`src/rtl/button_conditioner.sv`:
```
// button_conditioner: two-flop sync, debounce FSM and press/release/long pulses per push-button channel
// Ports:
//   clk         - master clock
//   rst         - synchronous active-high reset
//   btn_raw     - raw asynchronous button levels, active-high
//   btn_level   - debounced level, 1 = pressed
//   btn_press   - one-cycle pulse on accepted press (and auto-repeat)
//   btn_release - one-cycle pulse on accepted release
//   btn_long    - one-cycle pulse after HOLD_CYCLES held in PRESSED
// Optional: define BUTTON_CONDITIONER_REPEAT_EN for auto-repeat press pulses after btn_long.
module button_conditioner #(
  parameter int NUM_BTN         = 2,
  parameter int DEBOUNCE_CYCLES = 1000000,
  parameter int HOLD_CYCLES     = 100000000,
  parameter int REPEAT_CYCLES   = 25000000
) (
  input  logic               clk,
  input  logic               rst,
  input  logic [NUM_BTN-1:0] btn_raw,
  output logic [NUM_BTN-1:0] btn_level,
  output logic [NUM_BTN-1:0] btn_press,
  output logic [NUM_BTN-1:0] btn_release,
  output logic [NUM_BTN-1:0] btn_long
);
  localparam int MAX_DH = DEBOUNCE_CYCLES > HOLD_CYCLES ? DEBOUNCE_CYCLES : HOLD_CYCLES;
  localparam int MAX_C = MAX_DH > REPEAT_CYCLES ? MAX_DH : REPEAT_CYCLES;
  localparam int CW = $clog2(MAX_C + 1);
  localparam logic [CW-1:0] DB = CW'(DEBOUNCE_CYCLES);
  localparam logic [CW-1:0] HD = CW'(HOLD_CYCLES);
  localparam logic [CW-1:0] ONE = CW'(1);
`ifdef BUTTON_CONDITIONER_REPEAT_EN
  localparam logic [CW-1:0] RP1 = CW'(REPEAT_CYCLES - 1);
`endif

  typedef enum logic [1:0] {IDLE, PRESS_WAIT, PRESSED, RELEASE_WAIT} state_t;

  logic [NUM_BTN-1:0] r_s1, r_s2;

  always_ff @(posedge clk) begin
    if (rst) begin
      r_s1 <= '0;
      r_s2 <= '0;
    end else begin
      r_s1 <= btn_raw;
      r_s2 <= r_s1;
    end
  end

  for (genvar g = 0; g < NUM_BTN; g++) begin : g_ch
    state_t          r_state;
    logic [CW-1:0]   r_cnt, r_hold;
    logic            r_level, r_press, r_release, r_long;
`ifdef BUTTON_CONDITIONER_REPEAT_EN
    logic [CW-1:0]   r_rep;
`endif
    always_ff @(posedge clk) begin
      if (rst) begin
        r_state   <= IDLE;
        r_cnt     <= '0;
        r_hold    <= '0;
        r_level   <= 1'b0;
        r_press   <= 1'b0;
        r_release <= 1'b0;
        r_long    <= 1'b0;
`ifdef BUTTON_CONDITIONER_REPEAT_EN
        r_rep     <= '0;
`endif
      end else begin
        r_press   <= 1'b0;
        r_release <= 1'b0;
        r_long    <= 1'b0;
        case (r_state)
          IDLE:
            if (r_s2[g]) begin
              r_state <= PRESS_WAIT;
              r_cnt   <= ONE;
            end
          PRESS_WAIT:
            if (!r_s2[g]) begin
              r_state <= IDLE;
              r_cnt   <= '0;
            end else if (r_cnt == DB) begin
              r_state <= PRESSED;
              r_level <= 1'b1;
              r_press <= 1'b1;
              r_hold  <= '0;
              r_cnt   <= '0;
`ifdef BUTTON_CONDITIONER_REPEAT_EN
              r_rep   <= '0;
`endif
            end else begin
              r_cnt <= r_cnt + ONE;
            end
          PRESSED: begin
            // hold counter saturates so btn_long fires exactly once per press
            if (r_hold != HD) begin
              r_hold <= r_hold + ONE;
              r_long <= (r_hold == HD - ONE);
            end
            if (!r_s2[g]) begin
              r_state <= RELEASE_WAIT;
              r_cnt   <= ONE;
`ifdef BUTTON_CONDITIONER_REPEAT_EN
              r_rep   <= '0;
`endif
            end
`ifdef BUTTON_CONDITIONER_REPEAT_EN
            else if (r_hold == HD) begin
              r_rep   <= (r_rep == RP1) ? '0 : r_rep + ONE;
              r_press <= (r_rep == RP1);
            end
`endif
          end
          RELEASE_WAIT:
            // hold counter kept on bounce-back so btn_long is not re-issued
            if (r_s2[g]) begin
              r_state <= PRESSED;
              r_cnt   <= '0;
            end else if (r_cnt == DB) begin
              r_state   <= IDLE;
              r_level   <= 1'b0;
              r_release <= 1'b1;
              r_cnt     <= '0;
              r_hold    <= '0;
            end else begin
              r_cnt <= r_cnt + ONE;
            end
          default: r_state <= IDLE;
        endcase
      end
    end
    assign btn_level[g]   = r_level;
    assign btn_press[g]   = r_press;
    assign btn_release[g] = r_release;
    assign btn_long[g]    = r_long;
  end
endmodule
```
`config.mk`:
```
export PLATFORM = ihp-sg13g2
export DESIGN_NAME = button_conditioner
export DESIGN_NICKNAME = d
export VERILOG_FILES = /design/src/rtl/button_conditioner.sv
export SDC_FILE = /design/constraint.sdc
export NUM_CORES = 1
export LEC_CHECK = 0
export BUFFER_PORTS_ARGS = -buffer_cell sg13g2_buf_2
export CORE_MARGIN = 17
export CORE_UTILIZATION = 64
export CTS_BUF_LIST = sg13g2_buf_8
export CTS_CLUSTER_SIZE = 6
export DETAILED_ROUTE_END_ITERATION = 8
export PLACE_DENSITY = 0.82
export SKIP_CTS_REPAIR_TIMING = 1
export SLEW_MARGIN = 15
export SYNTH_ARGS = -nofsm -noshare
export SYNTH_HDL_FRONTEND = slang
export SYNTH_SLANG_ARGS = --single-unit
```
`constraint.sdc`:
```
create_clock -name clk -period 1.6 [get_ports clk]
set_input_delay 0.32 -clock clk [delete_from_list [all_inputs] [get_ports clk]]
set_output_delay 0.32 -clock clk [all_outputs]
set_load 0.1 [all_outputs]
```
==> results.py <==
metrics = {
    "worst_hold_path": {
        "min-delay-start": "btn_raw[1]",
        "hold_path_end": "r_s1[1]",
        "hold_path_depth": 2,
        "hold_path.class": "input pin to register",
    },
    "power_and_ir_drop": {
        "intPower_mw": 6.49,
        "power.leakage_nw": 370,
        "switchingPower_mw": 1.15,
        "power_frac_clock_pct": 42.9,
        "p_comb_share_pct": 1.9,
        "seqPwrFrac_pct": 55.3,
        "switching_share_pct": 15.0,
        "powerDensity_nw_per_um2": 505,
        "ir_drop_uv": 7780,
    },
    "global_route": {
        "track_usage_pct": 9.57,
        "overflow": 0,
        "grt_pass1_wl_um": 36100,
        "grt_pass1_vias": 6089,
        "grt_max_degree": 17,
        "antenna_found_initial": 0,
    },
    "die": {
        "rows": 37,
        "die_x_um": 177,
        "design.die.area_um2": 31300,
        "core_um2": 19900,
        "die_h_um": 177,
        "n_tap_cell": 0,
        "io_pins": 12,
        "initial_utilization_pct": 65.7,
    },
    "detailed_routing": {
        "drtAntennaViolNets": 0,
        "wl_um": 21700,
        "routed_via_density": 6.22,
        "drt_iter0_drc": 520,
        "num_vias": 6296,
        "wl_per_cell_um": 21.4,
        "drc_errors": 0,
        "dr.pass1.iters": 5,
    },
    "yosys": {
        "synth.avg_cell_area_um2": 15.7,
        "syn_area_um2": 13000,
        "seq_area_frac_synth_pct": 46.6,
        "ys_warn_count": 1,
        "syn_inst": 833,
        "ys_ff_latch": 124,
        "ys_types": 35,
    },
    "clock_network": {
        "cts_tree": "built",
        "numCtsBuffers": 49,
        "insertion_delay_ns": 0.30,
        "root_buffer": "buf_8",
        "clk_pin_slew_ns": 0.02,
        "cts.sinks": 124,
        "cts_buffer_depth": 3,
        "cts_max_level": 5,
    },
    "timing": {
        "period_minus_slack_ns": 1.56,
        "skew_ns": 0.00768,
        "rsz0062_at_grt": "true",
        "worst_pin_slew_ns": 0.444,
        "finalCritPeriodShare_pct": 97.2,
        "relSlewSlack_pct": 82.3,
        "timing.fmax_mhz": 643,
        "report.final.slew_viol_count": 0,
        "setup_viol": 0,
        "hold_viol": 0,
        "hold_slack_ns": 0.174,
        "drv_fanout": 1,
    },
    "worst_setup_path": {
        "reg2reg_slack_ns": 0.04,
        "worstPathMaxFanout": 6,
        "end_kind": "register",
        "critical_path_arrival_ns": 1.72,
        "cp-start-kind": "register",
        "required_ns": 1.77,
        "rr_worst_depth": 7,
        "reg2reg_to": "g_ch[0].r_cnt[15]",
        "r2r-start": "g_ch[0].r_cnt[0]",
        "worstSetupPathType": "register to register",
    },
    "final_layout": {
        "n_antenna_cell": 0,
        "utilization_pct": 76.1,
        "nets": 1015,
        "syn2layout_area_growth_pct": 15.9,
        "layout-drive-gt1-share_pct": 8.69,
    },
    "run_status": {
        "violations": "max-fanout violations",
        "status": "finished, violations left",
    },
    "place": {
        "portBuffers": 11,
        "dp_hpwl_um": 15700,
        "place_congestion": 0.442,
    },
    "run": {
        "drv_cap": 0,
    },
}
flip-flops by register name, indices dropped and copies added, names as in the netlist:
register        flops
g_ch.r_cnt         54
g_ch.r_hold        54
g_ch.r_state        4
g_ch.r_level        2
g_ch.r_long         2
g_ch.r_press        2
g_ch.r_release      2
r_s1                2
r_s2                2
critical path, stage by stage, from the launching register on:
cell      delay, ns
dfrbpq_1       0.21
buf_1          0.13
and4_1         0.23
nand4_1        0.25
nor2_1         0.22
nand3_1        0.18
xor2_1         0.13
nor2_1         0.07
how the worst max path moves through the flow:
stage | start | to | slack [ns] | cells after the start
floorplan | g_ch[0].r_hold[1] | g_ch[0].r_hold[23] | 0.24 | 10
global placement | g_ch[1].r_cnt[23] | g_ch[1].r_cnt[9] | 0.11 | 7
detailed placement | g_ch[0].r_cnt[23] | g_ch[0].r_hold[7] | -0.007 | 8
CTS | g_ch[0].r_cnt[23] | g_ch[0].r_hold[7] | -0.01 | 8
global route | g_ch[0].r_cnt[0] | g_ch[0].r_cnt[15] | -0.07 | 7
finish | g_ch[0].r_cnt[0] | g_ch[0].r_cnt[15] | 0.04 | 7
cells in the mapped netlist:
| cell type | count | share of area, % |
|---|---|---|
| a21o_1 | 16 | 1.6 |
| a21oi_1 | 54 | 3.8 |
| a21oi_2 | 2 | 0.22 |
| a221oi_1 | 2 | 0.22 |
| a22oi_1 | 4 | 0.33 |
| and2_1 | 18 | 1.3 |
| and3_1 | 13 | 1.3 |
| and4_1 | 16 | 1.8 |
| buf_1 | 45 | 2.5 |
| buf_2 | 18 | 1.3 |
| buf_4 | 4 | 0.44 |
| buf_8 | 4 | 0.72 |
| dfrbpq_1 | 124 | 47 |
| inv_1 | 25 | 1.0 |
| mux2_1 | 7 | 0.97 |
| nand2_1 | 61 | 3.4 |
| nand2_2 | 1 | 0.083 |
| nand2b_1 | 8 | 0.56 |
| nand3_1 | 33 | 2.3 |
| nand3b_1 | 12 | 1.2 |
| nand4_1 | 35 | 2.9 |
| nor2_1 | 92 | 5.1 |
| nor2_2 | 1 | 0.083 |
| nor2b_1 | 19 | 1.3 |
| nor3_1 | 48 | 3.3 |
| nor3_2 | 1 | 0.13 |
| nor4_1 | 27 | 2.3 |
| nor4_2 | 5 | 0.83 |
| o21ai_1 | 45 | 3.1 |
| or2_1 | 9 | 0.63 |
| or3_1 | 29 | 2.8 |
| or4_1 | 1 | 0.11 |
| tiehi | 1 | 0.056 |
| xnor2_1 | 29 | 3.2 |
| xor2_1 | 24 | 2.7 |
power groups by stage:
stage	combinational, mW	clock [mW]	sequential [mW]
floorplan	0.110	0	4.25
global placement	0.131	0	4.25
detailed placement	0.133	0	4.25
CTS	0.134	3.30	4.22
global route	0.159	3.46	4.22
finish	0.141	3.27	4.22
metal layers:
layer	global-route usage, %	up-vias	wire length (µm)
Metal5	0	-	45
Metal4	0.159	6	1220
Metal3	13.2	289	8380
Metal2	26.5	2772	12100
Metal1	-	3229	-
area by class of cell:
type	instances	area [µm²]
Clock inverter	4	21.8
Sequential cell	124	6070
Fill cell	885	4740
Timing Repair Buffer	75	615
Inverter	25	136
Clock buffer	49	1160
Tie cell	124	900
Multi-Input combinational cell	612	6230
metrics by stage:
| step | power [mW] | std cells | cell area, µm² | TNS [ns] | setup slack, ns |
|---|---|---|---|---|---|
| final | 7.64 | 1013 | 15100 | 0 | 0.0449 |
| after CTS | 7.65 | 1004 | 15000 | -0.0139 | -0.0122 |
| after global placement | 4.38 | 951 | 13800 | 0 | 0.105 |
| after global routing | 7.84 | 1013 | 15100 | -0.165 | -0.0675 |
| after detailed placement | 4.39 | 951 | 13800 | -0.00715 | -0.00715 |
| after floorplan | 4.36 | 956 | 13900 | 0 | 0.237 |
cell usage in the layout, fill, tap and decap left out, types with 18 or more instances in the layout:
master    synthesis  layout
dfrbpq_1        124     124
tiehi             1     124
nor2_1           92      91
nand2_1          61      61
a21oi_1          54      54
buf_8             4      50
buf_1            45      50
nor3_1           48      48
o21ai_1          45      45
nand4_1          35      35
nand3_1          33      33
or3_1            29      29
inv_1            25      29
xnor2_1          29      29
nor4_1           27      24
xor2_1           24      24
buf_2            18      22
nor2b_1          19      19
and2_1           18      18
kinds of logic after synthesis:
logic type / count (synthesis) / synth area share (%)
muxes: 7 / 0.973
xor gates and xnor gates: 53 / 5.90
and+or+nand+nor: 429 / 31.3
other: 1 / 0.0556
DFF: 124 / 46.6
buffers and inverters: 96 / 5.97
AOI/OAI and AO/OA: 123 / 9.22
No activity file was read; power rests on OpenSTA's default activity.
